`config.mk`:
```
export PLATFORM = ihp-sg13g2
export DESIGN_NAME = chirp_capture_sequencer
export DESIGN_NICKNAME = d
export VERILOG_FILES = /design/src/rtl/chirp_capture_sequencer.sv
export SDC_FILE = /design/constraint.sdc
export NUM_CORES = 1
export LEC_CHECK = 0
export BUFFER_PORTS_ARGS = -buffer_cell sg13g2_buf_4
export CAP_MARGIN = 20
export CORE_ASPECT_RATIO = 1.1
export CORE_MARGIN = 20
export CORE_UTILIZATION = 56
export CTS_CLUSTER_SIZE = 4
export DETAILED_ROUTE_END_ITERATION = 6
export PLACE_DENSITY = 0.83
export SKIP_CTS_REPAIR_TIMING = 1
export SLEW_MARGIN = 20
export SYNTH_ARGS = -nofsm -noshare
export SYNTH_HDL_FRONTEND = slang
export SYNTH_SLANG_ARGS = --single-unit
```
`constraint.sdc`:
```
create_clock -name clk_245 -period 3.2 [get_ports clk_245]
set_input_delay 0.64 -clock clk_245 [delete_from_list [all_inputs] [get_ports clk_245]]
set_output_delay 0.64 -clock clk_245 [all_outputs]
set_load 0.1 [all_outputs]
```
`src/rtl/chirp_capture_sequencer.sv`:
```
// chirp_capture_sequencer
// Pulse-train sequencer for the chirp DDS / ADC capture path (clk_245 domain).
// Issues chirp_init/chirp_enable to the DDS, gates adc_enable for capture and
// repeats chirps every prf_period cycles. Finite (pulse_count > 0) and
// continuous (pulse_count == 0) trains, PRI overrun detection, abort.
//
// Ports
//   clk_245, clk_245_rst         : clock, synchronous active-high reset
//   seq_start, seq_abort         : start (IDLE only) / abort (any state)
//   prf_period, pulse_count,
//   adc_pre_delay, adc_capture_len : configuration, latched on seq_start
//   chirp_ready, chirp_done      : DDS handshake
//   chirp_active                 : DDS status, not used for sequencing
//   chirp_init, chirp_enable     : DDS control
//   adc_enable                   : capture window
//   seq_busy, seq_done, seq_error, pulse_index : sequence status
//
// state | meaning
// IDLE  | waiting for seq_start
// ARM   | waiting for chirp_ready before launching the next chirp
// RUN   | chirp in flight, PRI counter p running from 0 at chirp_init
// DONE  | one-cycle seq_done, then back to IDLE
module chirp_capture_sequencer #(
    parameter int PRI_WIDTH = 32,
    parameter int CNT_WIDTH = 16
) (
    input  logic                 clk_245,
    input  logic                 clk_245_rst,
    input  logic                 seq_start,
    input  logic                 seq_abort,
    input  logic [PRI_WIDTH-1:0] prf_period,
    input  logic [CNT_WIDTH-1:0] pulse_count,
    input  logic [CNT_WIDTH-1:0] adc_pre_delay,
    input  logic [PRI_WIDTH-1:0] adc_capture_len,
    input  logic                 chirp_ready,
    input  logic                 chirp_done,
    input  logic                 chirp_active,
    output logic                 chirp_init,
    output logic                 chirp_enable,
    output logic                 adc_enable,
    output logic                 seq_busy,
    output logic                 seq_done,
    output logic                 seq_error,
    output logic [CNT_WIDTH-1:0] pulse_index
);

    // p is one bit wider than the PRI so it can saturate on a long last pulse
    localparam int P_W   = PRI_WIDTH + 1;
    localparam int WIN_W = PRI_WIDTH + 2;
    localparam logic [PRI_WIDTH-1:0] PRI_ONE = 1;
    localparam logic [P_W-1:0]       P_ONE   = 1;
    localparam logic [CNT_WIDTH-1:0] IDX_ONE = 1;

    typedef enum logic [1:0] {IDLE, ARM, RUN, DONE} state_t;

    state_t               state, state_nx;
    logic [PRI_WIDTH-1:0] prf_lat, prf_nx;
    logic [CNT_WIDTH-1:0] count_lat, count_nx;
    logic [CNT_WIDTH-1:0] pre_lat, pre_nx;
    logic [PRI_WIDTH-1:0] len_lat, len_nx;
    logic [P_W-1:0]       p, p_nx;
    logic                 done_seen, done_seen_nx;
    logic                 chirp_init_nx, chirp_enable_nx, adc_enable_nx;
    logic                 seq_busy_nx, seq_done_nx, seq_error_nx;
    logic [CNT_WIDTH-1:0] pulse_index_nx;
    logic                 launch;

    logic                 unused_status;
    assign unused_status = chirp_active;

    logic [WIN_W-1:0] pre_ext, win_end;
    logic [P_W-1:0]   p_inc;
    logic             cap_ended, complete, last_pulse, pri_end;

    assign pre_ext    = {{(WIN_W-CNT_WIDTH){1'b0}}, pre_lat};
    assign win_end    = pre_ext + {2'b00, len_lat};
    assign p_inc      = (&p) ? p : p + P_ONE;
    // a zero-length window counts as already ended
    assign cap_ended  = (len_lat == '0) || ({1'b0, p} >= win_end);
    assign complete   = (done_seen || chirp_done) && cap_ended;
    assign last_pulse = (count_lat != '0) && (pulse_index == count_lat);
    assign pri_end    = (p == {1'b0, prf_lat - PRI_ONE});

    always_ff @(posedge clk_245) begin
        if (clk_245_rst) begin
            state        <= IDLE;
            prf_lat      <= '0;
            count_lat    <= '0;
            pre_lat      <= '0;
            len_lat      <= '0;
            p            <= '0;
            done_seen    <= 1'b0;
            chirp_init   <= 1'b0;
            chirp_enable <= 1'b0;
            adc_enable   <= 1'b0;
            seq_busy     <= 1'b0;
            seq_done     <= 1'b0;
            seq_error    <= 1'b0;
            pulse_index  <= '0;
        end else begin
            state        <= state_nx;
            prf_lat      <= prf_nx;
            count_lat    <= count_nx;
            pre_lat      <= pre_nx;
            len_lat      <= len_nx;
            p            <= p_nx;
            done_seen    <= done_seen_nx;
            chirp_init   <= chirp_init_nx;
            chirp_enable <= chirp_enable_nx;
            adc_enable   <= adc_enable_nx;
            seq_busy     <= seq_busy_nx;
            seq_done     <= seq_done_nx;
            seq_error    <= seq_error_nx;
            pulse_index  <= pulse_index_nx;
        end
    end

    always_comb begin
        state_nx        = state;
        prf_nx          = prf_lat;
        count_nx        = count_lat;
        pre_nx          = pre_lat;
        len_nx          = len_lat;
        p_nx            = p;
        done_seen_nx    = done_seen;
        chirp_enable_nx = chirp_enable;
        seq_error_nx    = seq_error;
        pulse_index_nx  = pulse_index;
        launch          = 1'b0;

        if (seq_abort) begin
            state_nx        = IDLE;
            chirp_enable_nx = 1'b0;
        end else begin
            case (state)
                IDLE: begin
                    if (seq_start) begin
                        prf_nx         = prf_period;
                        count_nx       = pulse_count;
                        pre_nx         = adc_pre_delay;
                        len_nx         = adc_capture_len;
                        pulse_index_nx = '0;
                        seq_error_nx   = (prf_period == '0);
                        state_nx       = (prf_period == '0) ? DONE : ARM;
                    end
                end
                ARM: begin
                    if (chirp_ready) launch = 1'b1;
                end
                RUN: begin
                    p_nx = p_inc;
                    if (chirp_done) begin
                        done_seen_nx    = 1'b1;
                        chirp_enable_nx = 1'b0;
                    end
                    // the last pulse of a finite train is not bound by the PRI
                    if (last_pulse) begin
                        if (complete) state_nx = DONE;
                    end else if (pri_end) begin
                        if (!complete) begin
                            state_nx        = IDLE;
                            chirp_enable_nx = 1'b0;
                            seq_error_nx    = 1'b1;
                        end else if (chirp_ready) begin
                            // relaunch directly so chirp spacing is exactly the PRI
                            launch = 1'b1;
                        end else begin
                            state_nx = ARM;
                        end
                    end
                end
                DONE: state_nx = IDLE;
                default: state_nx = IDLE;
            endcase
        end

        if (launch) begin
            state_nx        = RUN;
            p_nx            = '0;
            done_seen_nx    = 1'b0;
            chirp_enable_nx = 1'b1;
            pulse_index_nx  = pulse_index + IDX_ONE;
        end

        chirp_init_nx = launch;
        adc_enable_nx = (state_nx == RUN) && ({1'b0, p_nx} >= pre_ext)
                        && ({1'b0, p_nx} < win_end);
        seq_busy_nx   = (state_nx != IDLE);
        seq_done_nx   = (state_nx == DONE);
    end

endmodule

```
# After elaboration in Yosys (flattened, before gate mapping)
# Index checks and enable logic that the tools add are counted.
classes:
  order_cmp: 3
  mux: 36
  bitwise_logic: 1
  div: 0
  reduce_logical: 21
  n_addsub: 4
  n_eq_ne: 12
  multipliers: 0
  n_shift: 0
op_table:
  columns: ["operator", "n"]
  rows:
  - ["33-bit two-way mux", 4]
  - ["32-bit zero test", 2]
  - ["16-bit two-way mux", 4]
  - ["16-bit by 32-bit adder with 33-bit output", 1]
  - ["33-bit by 1-bit adder with 33-bit output, second input constant", 1]
  - ["33-bit by 32-bit == test with 1-bit output", 1]
  - ["33-bit by 16-bit >= comparator with 1-bit output", 1]
  - ["33-bit >= comparator", 1]
  - ["33-bit < comparator", 1]
  - ["33-bit AND reduction", 1]
  - ["32-bit by 1-bit subtractor with 32-bit output, second input constant", 1]
  - ["2-bit two-way mux", 9]
  - ["16-bit by 1-bit adder with 16-bit output, second input constant", 1]
  - ["16-bit == test", 1]
  - ["1-bit two-way mux", 16]
  - ["16-bit nonzero test", 1]
  - ["3-bit AND reduction", 3]
  - ["2-bit == test, second input constant", 4]
  - ["2-bit inequality test, second input constant", 4]
  - ["2-bit nonzero test", 4]
  - ["2-bit case mux with 3 select lines", 1]
  - ["6-bit AND reduction", 1]
  - ["1-bit logical AND", 4]
  - ["1-bit case mux with 2 select lines", 2]
  - ["7 further kinds", 8]
totals:
  mem_bits_ro: 0
  elab_cells: 91
  ram_bits: 0
  output_inout_bits: 22
  regBits: 154
  inputBits: 103
  mem_count: 0
  latch_bits: 0

# Longest topological paths before layout
# Gate-level depths: netlist (run 1).
depth:
  word_depth: 13
  depth_mapped: 28
  ltp_nobuf: 19

# Worst setup path before layout (run 1)
# Ideal clock, no wire load.
synth_timing:
  kind: "register to register"
  startpoint: "register len_lat[1]"
  endpoint: "register adc_enable"
  n_path_buf: 8
  synth_period_minus_slack_ns: 3.066
  required_ns: 3.062
  path_slack_ns: 0.134
  setup_ns: 0.138
  t_arrival_ns: 2.928
  path_stages_with_launch: 28
  path_cell_list: "dfrbpq_1 > buf_8 > or2_1 > a221oi_1 > buf_2 > a21o_2 > buf_8 > nand4_1 > buf_4 > and2_1 > buf_4 > o21ai_1 > buf_1 > mux2_1 > nor2_1 > o21ai_1 > a221oi_1 > o21ai_1 > a221oi_1 > buf_8 > and2_2 > or2_1 > buf_2 > o21ai_1 > a221oi_1 > nand2b_1 > nand4_1 > a221oi_1"
synth_between:
  elab_chain_cells: 13
  elab_cells_between_ends: 23
  cone_classes: "add/sub: 1; order compare: 3; eq/ne: 1; mux: 13; reduce/logical: 5"
synth_lines:
  columns: ["item", "line_no", "text"]
  rows:
  - ["from (decl)", "60", "logic [PRI_WIDTH-1:0] len_lat, len_nx;"]
  - ["from (signal assigned)", "105", "len_lat <= len_nx;"]
  - ["16-bit by 32-bit adder with 33-bit output", "76", "assign win_end = pre_ext + {2'b00, len_lat};"]
  - ["33-bit >= comparator", "79", "assign cap_ended = (len_lat == '0) || ({1'b0, p} >= win_end);"]
  - ["1-bit logical OR", "79", null]
  - ["1-bit logical AND", "80", "assign complete = (done_seen || chirp_done) && cap_ended;"]
  - ["1-bit two-way mux / 2-bit two-way mux (equally long branches)", "160", "if (!complete) begin"]
  - ["1-bit two-way mux / 2-bit two-way mux (equally long branches)", "159", "end else if (pri_end) begin"]
  - ["1-bit two-way mux / 2-bit two-way mux (equally long branches)", "157", "if (last_pulse) begin"]
  - ["1-bit case mux with 2 select lines / 2-bit case mux with 3 select lines (equally long branches)", "135", "case (state)"]
  - ["1-bit two-way mux / 2-bit two-way mux (equally long branches)", "131", "if (seq_abort) begin"]
  - ["33-bit two-way mux / 2-bit two-way mux (equally long branches)", "177", "if (launch) begin"]
  - ["33-bit by 16-bit >= comparator with 1-bit output / 2-bit == test (equally long branches)", "186", "adc_enable_nx = (state_nx == RUN) && ({1'b0, p_nx} >= pre_ext)"]
  - ["1-bit logical AND", "186", null]
  - ["1-bit logical AND *", "187", "&& ({1'b0, p_nx} < win_end);"]
  - ["to (signal assigned)", "110", "adc_enable <= adc_enable_nx;"]
  - ["to (decl)", "40", "output logic adc_enable,"]
# Every way passes the cells marked *; elsewhere a longest branch is shown, timed or not.
# A chain may end at the register's enable or synchronous reset.

# Final worst setup path (run 1)
layout_timing:
  startpoint: "register len_lat[1]"
  endpoint: "register p[5]"
layout_between:
  elab_chain_cells: 10
  elab_cells_between_ends: 11
  cone_classes: "add/sub: 1; order compare: 1; mux: 6; reduce/logical: 3"
layout_lines:
  columns: ["item", "line_no", "text"]
  rows:
  - ["16-bit by 32-bit adder with 33-bit output", "76", null]
  - ["33-bit >= comparator", "79", null]
  - ["1-bit logical OR *", "79", null]
  - ["1-bit logical AND *", "80", null]
  - ["1-bit two-way mux *", "160", null]
  - ["1-bit two-way mux *", "159", null]
  - ["1-bit two-way mux *", "157", null]
  - ["1-bit case mux with 2 select lines *", "135", null]
  - ["1-bit two-way mux *", "131", null]
  - ["33-bit two-way mux *", "177", null]
  - ["to (signal assigned)", "106", "p <= p_nx;"]
  - ["to (decl)", "61", "logic [P_W-1:0] p, p_nx;"]
# Marks and branches as above.

==> results of run 1 <==
==> synthesized netlist by cell type (31+ instances only) <==
| master | instances |
|---|---|
| sg13g2_a21oi_1 | 205 |
| sg13g2_a22oi_1 | 42 |
| sg13g2_and2_1 | 42 |
| sg13g2_buf_1 | 158 |
| sg13g2_buf_2 | 41 |
| sg13g2_buf_4 | 31 |
| sg13g2_dfrbpq_1 | 154 |
| sg13g2_inv_1 | 66 |
| sg13g2_nand2_1 | 332 |
| sg13g2_nand2b_1 | 31 |
| sg13g2_nand3_1 | 39 |
| sg13g2_nand4_1 | 50 |
| sg13g2_nor2_1 | 159 |
| sg13g2_nor2b_1 | 47 |
| sg13g2_nor3_1 | 40 |
| sg13g2_nor4_1 | 41 |
| sg13g2_o21ai_1 | 149 |
| sg13g2_or2_1 | 33 |
| sg13g2_xnor2_1 | 79 |
| sg13g2_xor2_1 | 44 |
==> state kept, by name, indices dropped and copies added (netlist names), 2 cells and up <==
name / count
state: 2
prf_lat: 32
count_lat: 16
len_lat: 32
p: 33
pre_lat: 16
pulse_index: 16
==> critical path: cells and delay by family (launching register included) <==
family | cells | cell delay, ns
buffers and inverters | 20 | 1.67
AO/OA/AOI/OAI | 9 | 1.14
AND/OR/NAND/NOR | 5 | 0.48
flip-flops | 1 | 0.20
==> power by group <==
part	internal (mW)	switching [mW]
Clock	1.49	0.719
Sequential	2.68	0.0330
Combinational	0.297	0.367
Total	4.47	1.12
==> worst paths after layout <==
kind	end	slack, ns	start	depth (start not counted)
setup / recovery	p[5]$_SDFF_PP0_	-0.45	len_lat[1]$_SDFFE_PP0P_	34
hold reg to reg	done_seen$_SDFFE_PP0P_	0.29	done_seen$_SDFFE_PP0P_	2
setup reg to reg	p[5]$_SDFF_PP0_	-0.45	len_lat[1]$_SDFFE_PP0P_	34
hold / removal	done_seen$_SDFFE_PP0P_	0.29	done_seen$_SDFFE_PP0P_	2
==> stage by stage <==
| stage | hold slack [ns] | TNS, ns | area (µm²) | setup slack [ns] |
|---|---|---|---|---|
| global route | 0.3058 | -7.769 | 30250 | -0.7385 |
| global placement | 0.2724 | -2.544 | 28320 | -0.2256 |
| CTS | 0.2871 | -4.803 | 29860 | -0.3957 |
| detailed placement | 0.2796 | -4.102 | 28320 | -0.3485 |
| finish | 0.2876 | -2.774 | 30250 | -0.4471 |
| floorplan | 0.2625 | 0 | 25820 | 0.1340 |
==> cells by family (layout without fill, tap and decap cells) <==
kind of cell | count (synthesis) | in the layout
compound gates | 462 | 462
xor+xnor | 123 | 123
buf+inv | 319 | 682
flops | 154 | 154
mux | 25 | 25
other cells | 1 | 154
simple gates | 876 | 876
==> area by class of cell <==
cell class / instances / area (µm²) / share of cell area [%]
tie cells: 154 / 1118 / 3.694
clock buffers: 49 / 1504 / 4.972
inverters: 69 / 384.7 / 1.271
clock inverters: 6 / 32.66 / 0.1080
multi-input cells: 1486 / 14330 / 47.37
repair buffers: 558 / 5333 / 17.63
flip-flops and latches: 154 / 7552 / 24.96
==> per-layer routing <==
layer	global-route usage (%)	part of all wire [%]	vias to the layer above
Metal1	-	-	7562
Metal2	33.18	53	6645
Metal3	16.35	37	920
Metal4	1.314	10	4
Metal5	0	0.010	-
==> flow_summary.yaml, run 1 <==
status:
  run_status: "complete, but fails checks"
  violations: "max-fanout violations, negative setup slack"
die:
  fp-row-count: 57
  tapcell.inserted: 0
  floorplan.die.height_um: 260.3
  core_area_um2: 43020
  start_util_pct: 57.44
  dieArea_um2: 62550
  design.portCount: 125
  die_x_um: 240.3
sta:
  final_critical_path_setup_slack_ns: -0.4471
  final_min_period_over_clock_period_pct: 114.0
  fanout_violations: 1
  slew_headroom_pct: 82.31
  worst_clock_skew_ns: 0.01408
  grt_setup_unrepaired: "true"
  finalMaxSlewViolations: 0
  max_clock_freq_ghz: 0.2742
  endpoints_failing_setup: 18
  timing.final.hold_violations: 0
  finalWorstPathRequiredPeriod_ns: 3.647
  transition_at_the_pin_with_the_smallest_max_transition_slack_ns: 0.4435
synthesis:
  netlist_area_um2: 24710
  syn-instance-count: 1960
  synth-compound-area-share_pct: 18.52
  synth_area_per_cell_um2: 12.61
  synth_top_area_share_pct: 30.53
  post_synthesis_share_of_cell_area_spent_on_and_or_nand_and_nor_gates_pct: 30.27
  synth_comb_area_leader: "simple AND/OR/NAND/NOR gates"
  post-synth-top-area-cell: "sg13g2_dfrbpq_1"
  synth-main-ff-cell: "sg13g2_dfrbpq_1"
  synth-seq-area-share_pct: 30.53
  synth.mux.area_fraction_pct: 1.836
  number_of_different_library_cells_in_the_post_synthesis_netlist: 40
  synth_xor_xnor_area_share_pct: 7.225
  ys_ff_latch: 154
  synth.yosys.warnings: 1
  netlist_top_cells_area: "sg13g2_dfrbpq_1, sg13g2_nand2_1, sg13g2_a21oi_1"
cts:
  cts.sink_count: 154
  cts-buffers-inserted: 49
  worst_setup_hold_path_clk_slew_ns: 0.03
  clock_tree.htree_level_count: 5
  cts_tree: "built"
  clk_latency_ns: 0.38
  clockBufferDepth: 3
  cts-root-buf: "sg13g2_buf_8"
cells_and_area:
  post_route_cells_drive_above_1_share_pct: 10.78
  layout.cells.most_common: "sg13g2_buf_1"
  layoutNonFillerInstCount: 2476
  fillCellCount: 2066
  antenna-diode-count: 0
  utilization_pct: 70.32
  commonest_cells_after_routing_fill_and_taps_aside: "sg13g2_buf_1, sg13g2_nand2_1, sg13g2_a21oi_1"
  layout-area-overhead-vs-synth_pct: 22.42
  fin_nets: 2575
route:
  drt_iter0_drc: 1063
  post_drt_via_cell_ratio: 6.111
  wl_per_cell_um: 24.18
  drt-total-wl_um: 59860
  route.antenna.remaining_nets: 0
  drt_drc_violations_left: 0
  metal2Wirelength_um: 31520
  drtPass1Iterations: 5
  wl_metal3_um: 22340
  via_total_after_detailed_routing: 15131
  metal4_wirelength_um: 6002
setup_path:
  worstSetupStartpointType: "flip-flop"
  crit_fanout: 8
  critPathMostFrequentCell: "sg13g2_buf_1"
  worst_path_max_delay_cell: "sg13g2_a221oi_1"
  crit_required_ns: 3.44
  worst_path_largest_cell_delay_ns: 0.21
  timing.critical_path.arrival_ns: 3.89
  worst_setup_path_end_kind: "flip-flop"
  worst-setup-path-type: "reg2reg"
place:
  io_buffer_count: 123
  place.detailed.hpwl_um: 47440
  gpl.final_weighted_congestion: 0.5501
  placed_cells: 2396
power_and_ir_drop:
  finalPower_mw: 5.586
  p_leak_nw: 993.5
  pwr_density_cell_nw_per_um2: 184.6
  ir_drop_mv: 4.340
grt:
  overflow: 0
  antenna_found_initial: 0
  grt_pass1_wl_um: 92380
  largest_net_degree_at_the_start_of_global_routing: 17
  track_usage_pct: 12.22
  number_of_global_route_vias_before_repair: 13977
run:
  cap_viol_max_count: 0
worst_hold_path:
  hold_path_class: "reg2reg"
No activity file was read; power rests on OpenSTA's default activity.
==> run 2: changes to the inputs <==
--- a/config.mk
+++ b/config.mk
@@ -5,11 +5,12 @@
 export SDC_FILE = /design/constraint.sdc
 export NUM_CORES = 1
 export LEC_CHECK = 0
+export ABC_AREA = 1
 export BUFFER_PORTS_ARGS = -buffer_cell sg13g2_buf_4
 export CAP_MARGIN = 20
 export CORE_ASPECT_RATIO = 1.1
 export CORE_MARGIN = 20
-export CORE_UTILIZATION = 56
+export CORE_UTILIZATION = 55
 export CTS_CLUSTER_SIZE = 4
 export DETAILED_ROUTE_END_ITERATION = 6
 export PLACE_DENSITY = 0.83
==> run 2 against run 1 <==
Compared with the run above: core utilization increased by 9.0 points; cell count fell by 6.8%; flip-flop and latch count did not move; clock skew down 0.0078 ns; worst hold slack gained 0.022 ns; worst setup slack got worse by 0.66 ns; count of clock-buffer cells in the layout up 1; critical path depth increased by 7; the flow still finishes with violations (max-fanout violations, negative setup slack); clock power fell by 2%; sequential share of layout area grew 2.6 points; non-clock buffer count rose by 1.
==> flow_summary.yaml, run 2 <==
sta:
  worst_clock_skew_ns: 0.006246
  totalNegativeSetupSlack_ns: -23.41
  transition_at_the_pin_with_the_smallest_max_transition_slack_ns: 0.5616
  finalWorstPathRequiredPeriod_ns: 4.307
  final.hold.worst_slack_ns: 0.3094
  slew_headroom_pct: 77.60
  grt_setup_unrepaired: "true"
  fanout_violations: 1
  endpoints_failing_setup: 58
  finalMaxSlewViolations: 0
  final_critical_path_setup_slack_ns: -1.107
  timing.final.hold_violations: 0
  final_min_period_over_clock_period_pct: 134.6
  max_clock_freq_ghz: 0.2322
place:
  gpl.final_weighted_congestion: 0.5740
  io_buffer_count: 123
  post_place_worst_slack_ns: -0.8553
  place.detailed.hpwl_um: 38640
synthesis:
  syn-instance-count: 1597
  synth-seq-area-share_pct: 38.50
  yosysMostFrequentCell: "sg13g2_nand2_1"
  synth.yosys.warnings: 1
  synth_top_cells_by_count: "sg13g2_nand2_1, sg13g2_inv_1, sg13g2_a21oi_1"
  netlist_area_um2: 19600
  synth_area_per_cell_um2: 12.27
  ys_ff_latch: 154
  synth_top_area_share_pct: 38.50
  netlist_top_cells_area: "sg13g2_dfrbpq_1, sg13g2_nand2_1, sg13g2_a21oi_1"
  number_of_different_library_cells_in_the_post_synthesis_netlist: 33
  synth-main-ff-cell: "sg13g2_dfrbpq_1"
  post-synth-top-area-cell: "sg13g2_dfrbpq_1"
cts:
  clockBufferDepth: 3
  cts.sink_count: 154
  cts-buffers-inserted: 49
  clock_tree.htree_level_count: 5
  worst_setup_hold_path_clk_slew_ns: 0.03
  clk_latency_ns: 0.37
  cts_tree: "built"
  cts-root-buf: "sg13g2_buf_8"
die:
  core_area_um2: 34610
  dieArea_um2: 52350
  start_util_pct: 56.63
  die_x_um: 220.0
  fp-row-count: 51
  floorplan.die.height_um: 238.0
  design.portCount: 125
  tapcell.inserted: 0
cells_and_area:
  multi_input_comb_area_um2: 10390
  registers.top_by_ff_count: "p"
  layout-area-overhead-vs-synth_pct: 39.98
  max_reg_flops: 33
  post_route_cells_drive_above_1_share_pct: 14.60
  fillCellCount: 1435
  top_regs: "p: 33 flops, len_lat: 32 flops, prf_lat: 32 flops"
  layout.cells.most_common: "sg13g2_buf_1"
  fin_nets: 2406
  utilization_pct: 79.28
  regArea_um2: 7548
  commonest_cells_after_routing_fill_and_taps_aside: "sg13g2_buf_1, sg13g2_nand2_1, sg13g2_inv_1"
  antenna-diode-count: 0
setup_path:
  worst_setup_path_end_kind: "flip-flop"
  worst_path_max_delay_cell: "sg13g2_nand4_1"
  worstSetupStartpointType: "flip-flop"
  worst_path_largest_cell_delay_ns: 0.24
  crit_fanout: 7
  critPathMostFrequentCell: "sg13g2_nor2_2"
  worst-setup-path-type: "reg2reg"
  timing.critical_path.arrival_ns: 4.56
  critical_path.startpoint: "prf_lat[0]$_SDFFE_PP0P_"
  crit_required_ns: 3.46
  worst_r2r_startpoint: "prf_lat[0]$_SDFFE_PP0P_"
grt:
  track_usage_pct: 12.07
  largest_net_degree_at_the_start_of_global_routing: 17
  overflow: 0
  grt_pass1_wl_um: 75730
  antenna_found_initial: 0
  number_of_global_route_vias_before_repair: 12331
power_and_ir_drop:
  p_leak_nw: 656.5
  ir_drop_mv: 3.923
  finalPower_mw: 5.610
  pwr_density_cell_nw_per_um2: 204.5
worst_hold_path:
  hp-start: "count_lat[7]$_SDFFE_PP0P_"
  hold_path_class: "reg2reg"
route:
  via_total_after_detailed_routing: 13085
  route.antenna.remaining_nets: 0
  wl_per_cell_um: 21.86
  drtPass1Iterations: 5
  drt-total-wl_um: 50450
  post_drt_via_cell_ratio: 5.669
  drt_iter0_drc: 1001
  drt_drc_violations_left: 0
run:
  cap_viol_max_count: 0
status:
  run_status: "complete, but fails checks"
  violations: "max-fanout violations, negative setup slack"
## run 2: changes by cell type in the layout (fill, tap and decap cells not counted), sizes merged, moves of 18 or more
cell	change
a21o	-25
a21oi	-52
a221oi	-26
and2	-36
inv	+193
mux2	-25
nand3	+37
nand4	-18
nor2b	-30
nor4	-21
or2	-33
xor2	-37
## run 2: metrics by stage
step / instance area [µm²] / instances
finish: 27440 / 2308
global route: 27440 / 2308
CTS: 26750 / 2281
detailed placement: 25200 / 2225
global placement: 25200 / 2225
floorplan: 20960 / 1750
## run 2: per-layer routing
metal	GRT usage [%]	wire length, µm
Metal5	0	74
Metal4	0.08297	3788
Metal3	19.38	21960
Metal2	29.87	24630
## run 2: worst max-delay path: cells and delay by family, from the launching register on
family	cells	cell delay [ns]
AOI/OAI and AO/OA	2	0.15
xor gates and xnor gates	1	0.13
buffers and inverters	6	0.50
DFF	1	0.18
and+or+nand+nor	32	3.22
## run 2: report_power, final
part	switching, mW	internal [mW]
clock network	0.680	1.49
registers	0.0358	2.71
logic	0.391	0.300
total	1.11	4.50
## run 2: path summary, 6_finish.rpt
path	cells past startpoint	endpoint	slack, ns
worst max-delay path	41	adc_enable$_SDFF_PP0_	-1.11
worst min-delay path	2	count_lat[7]$_SDFFE_PP0P_	0.31
worst max register to register	41	adc_enable$_SDFF_PP0_	-1.11
worst min register to register	2	count_lat[7]$_SDFFE_PP0P_	0.31
## run 2: cell type report
class / count / share of cell area, %
multi-input cells: 1123 / 37.86
clock buffers: 50 / 5.509
flip-flops and latches: 154 / 27.51
clock inverters: 6 / 0.1190
repair buffers: 559 / 19.55
inverters: 262 / 5.377
tie cells: 154 / 4.074
## run 2: logic make-up (layout without fill, tap and decap cells)
| kind of cell | after synthesis | in the layout | synth area share (%) |
|---|---|---|---|
| compound gates | 341 | 341 | 16.27 |
| xor+xnor | 82 | 82 | 6.073 |
| buf+inv | 319 | 877 | 9.971 |
| flops | 154 | 154 | 38.50 |
| other cells | 1 | 154 | 0.03703 |
| simple gates | 700 | 700 | 29.15 |
==> run 3: changes to the inputs <==
--- a/config.mk
+++ b/config.mk
@@ -8,12 +8,14 @@
 export ABC_AREA = 1
 export BUFFER_PORTS_ARGS = -buffer_cell sg13g2_buf_4
 export CAP_MARGIN = 20
+export CELL_PAD_IN_SITES_DETAIL_PLACEMENT = 0
+export CELL_PAD_IN_SITES_GLOBAL_PLACEMENT = 1
 export CORE_ASPECT_RATIO = 1.1
 export CORE_MARGIN = 20
-export CORE_UTILIZATION = 55
+export CORE_UTILIZATION = 41
 export CTS_CLUSTER_SIZE = 4
 export DETAILED_ROUTE_END_ITERATION = 6
-export PLACE_DENSITY = 0.83
+export PLACE_DENSITY = 0.82
 export SKIP_CTS_REPAIR_TIMING = 1
 export SLEW_MARGIN = 20
 export SYNTH_ARGS = -nofsm -noshare
==> run 3 against run 2 <==
Compared with the run above: the run still ends with max-fanout violations, negative setup slack unresolved; via count is 10% lower; flip-flop and latch count stayed put; die area is 28% higher; count of clock-buffer cells in the layout stayed put.
==> flow_summary.yaml, run 3 (synthesized netlist as in run 2, its figures left out) <==
status:
  run_status: "complete, but fails checks"
  violations: "max-fanout violations, negative setup slack"
setup_path:
  worstPathBufferInverterCount: 4
  worstReg2RegEnd: "adc_enable$_SDFF_PP0_"
  worst_setup_path_end_kind: "flip-flop"
  worst_path_largest_cell_delay_ns: 0.19
  worst_path_max_delay_cell: "sg13g2_nor3_2"
  worstSetupStartpointType: "flip-flop"
  critPathMostFrequentCell: "sg13g2_nor2_2"
  timing.critical_path.arrival_ns: 4.32
  worst_r2r_startpoint: "prf_lat[0]$_SDFFE_PP0P_"
  critical-path-top-delay-family: "simple AND/OR/NAND/NOR gates"
  setup.reg_to_reg.worst_slack_ns: -0.87
  reg2regPathDepth: 39
  crit_required_ns: 3.46
  crit_fanout: 8
  worst-setup-path-type: "reg2reg"
cts:
  cts-root-buf: "sg13g2_buf_8"
  clk_latency_ns: 0.38
  cts.sink_count: 154
  cts-buffers-inserted: 49
  clock_tree.htree_level_count: 5
  cts_tree: "built"
  clockBufferDepth: 3
  worst_setup_hold_path_clk_slew_ns: 0.03
sta:
  fanout_violations: 1
  endpoints_failing_setup: 58
  timing.final.hold_violations: 0
  final_critical_path_setup_slack_ns: -0.8669
  worst_clock_skew_ns: 0.01057
  grt_setup_unrepaired: "true"
  finalWorstPathRequiredPeriod_ns: 4.067
  totalNegativeSetupSlack_ns: -16.14
  transition_at_the_pin_with_the_smallest_max_transition_slack_ns: 0.6419
  slew_headroom_pct: 74.40
  finalMaxSlewViolations: 0
  max_clock_freq_ghz: 0.2459
  final_min_period_over_clock_period_pct: 127.1
cells_and_area:
  post_route_cells_drive_above_1_share_pct: 15.92
  multi_input_comb_area_um2: 10480
  layoutNonFillerInstCount: 2299
  commonest_cells_after_routing_fill_and_taps_aside: "sg13g2_buf_1, sg13g2_nand2_1, sg13g2_inv_1"
  registers.top_by_ff_count: "p"
  utilization_pct: 59.53
  max_reg_flops: 33
  antenna-diode-count: 0
  fin_nets: 2397
  layout-area-overhead-vs-synth_pct: 40.80
  top_regs: "p: 33 flops, len_lat: 32 flops, prf_lat: 32 flops"
  fillCellCount: 2691
  layout.cells.most_common: "sg13g2_buf_1"
  regArea_um2: 7553
worst_hold_path:
  hold_path_class: "reg2reg"
  hold_path_depth: 2
  whs_endpoint: "count_lat[7]$_SDFFE_PP0P_"
  hp-start: "count_lat[7]$_SDFFE_PP0P_"
power_and_ir_drop:
  switching_power_mw: 1.093
  ir_drop_mv: 7.188
  pwr-share-seq_pct: 49.0
  clock_power_share_pct: 39.0
  cellInternalPower_mw: 4.506
  comb_power_share_pct: 11.9
  p_leak_nw: 1314
  finalPower_mw: 5.601
  pwr_density_cell_nw_per_um2: 203.0
  swShare_pct: 19.52
route:
  metal2Wirelength_um: 22920
  drtPass1Iterations: 5
  wl_per_cell_um: 20.20
  route.antenna.remaining_nets: 0
  metal4_wirelength_um: 1361
  via_total_after_detailed_routing: 11723
  drt_iter0_drc: 478
  post_drt_via_cell_ratio: 5.099
  drt_drc_violations_left: 0
  wl_metal3_um: 22170
  drt-total-wl_um: 46450
place:
  place.detailed.hpwl_um: 38570
  io_buffer_count: 123
  placed_cells: 2218
  gpl.final_weighted_congestion: 0.5518
die:
  start_util_pct: 42.28
  floorplan.die.height_um: 269.3
  die_x_um: 248.5
  dieArea_um2: 66910
  core_area_um2: 46350
  tapcell.inserted: 0
  fp-row-count: 59
  design.portCount: 125
grt:
  overflow: 0
  number_of_global_route_vias_before_repair: 11798
  antenna_found_initial: 0
  largest_net_degree_at_the_start_of_global_routing: 17
  grt_pass1_wl_um: 72170
  track_usage_pct: 9.123
run:
  cap_viol_max_count: 0
run 3: cell count changes in the layout (fill, tap and decap cells not counted), moves of 7 or more:
cell            previous run  this run
sg13g2_a21oi_2            17        26
sg13g2_nand2_2            43        50
sg13g2_a21oi_1           147       138
sg13g2_nand2_1           284       277
sg13g2_buf_1             392       376
run 3: power by group through the flow:
stage,sequential [mW],clock (mW),combinational (mW)
2_1_floorplan,2.77,0,0.369
3_3_place_gp,2.76,0,0.631
3_5_place_dp,2.77,0,0.640
4_1_cts,2.75,2.21,0.645
5_1_grt,2.75,2.30,0.750
6_report,2.75,2.19,0.668
run 3: worst max-delay path by stage:
stage                                  startpoint                     to  slack, ns  cells after the start
final                     prf_lat[0]$_SDFFE_PP0P_  adc_enable$_SDFF_PP0_      -0.87                     39
after global routing      prf_lat[0]$_SDFFE_PP0P_  adc_enable$_SDFF_PP0_      -1.28                     38
after CTS                 prf_lat[0]$_SDFFE_PP0P_  adc_enable$_SDFF_PP0_      -0.94                     39
after detailed placement  prf_lat[0]$_SDFFE_PP0P_  adc_enable$_SDFF_PP0_      -0.90                     39
after global placement    prf_lat[0]$_SDFFE_PP0P_  adc_enable$_SDFF_PP0_      -0.77                     39
after floorplan           prf_lat[1]$_SDFFE_PP0P_  adc_enable$_SDFF_PP0_      -0.90                     38
run 3: worst reg2reg max path, delay by kind of cell (launching register included):
family	cells	stage delay, ns
AND/OR/NAND/NOR	32	3.14
buffers and inverters	4	0.36
AO/OA/AOI/OAI	2	0.15
XOR/XNOR	1	0.11
flip-flops	1	0.18
run 3: cell type report:
cell class	count	share of cell area, %
clock inverters	6	0.1184
inverters	262	5.464
multi-input cells	1123	37.98
tie cells	154	4.050
repair buffers	550	19.53
clock buffers	50	5.477
flip-flops and latches	154	27.37
run 3: routing by layer:
metal	vias up	track usage, %	part of all wire, %
Metal1	6537	-	-
Metal2	4982	21.02	49
Metal3	204	15.91	48
Metal4	0	0.03246	2.9
Metal5	-	0	0
run 3: stage by stage:
| stage | cell area (µm²) | setup WS (ns) | hold slack, ns |
|---|---|---|---|
| 2_1_floorplan | 20960 | -0.8988 | 0.2755 |
| 3_3_place_gp | 25160 | -0.7657 | 0.2933 |
| 3_5_place_dp | 25160 | -0.9014 | 0.3006 |
| 6_report | 27600 | -0.8669 | 0.3044 |
| 5_1_grt | 27600 | -1.278 | 0.3200 |
| 4_1_cts | 26700 | -0.9380 | 0.3066 |
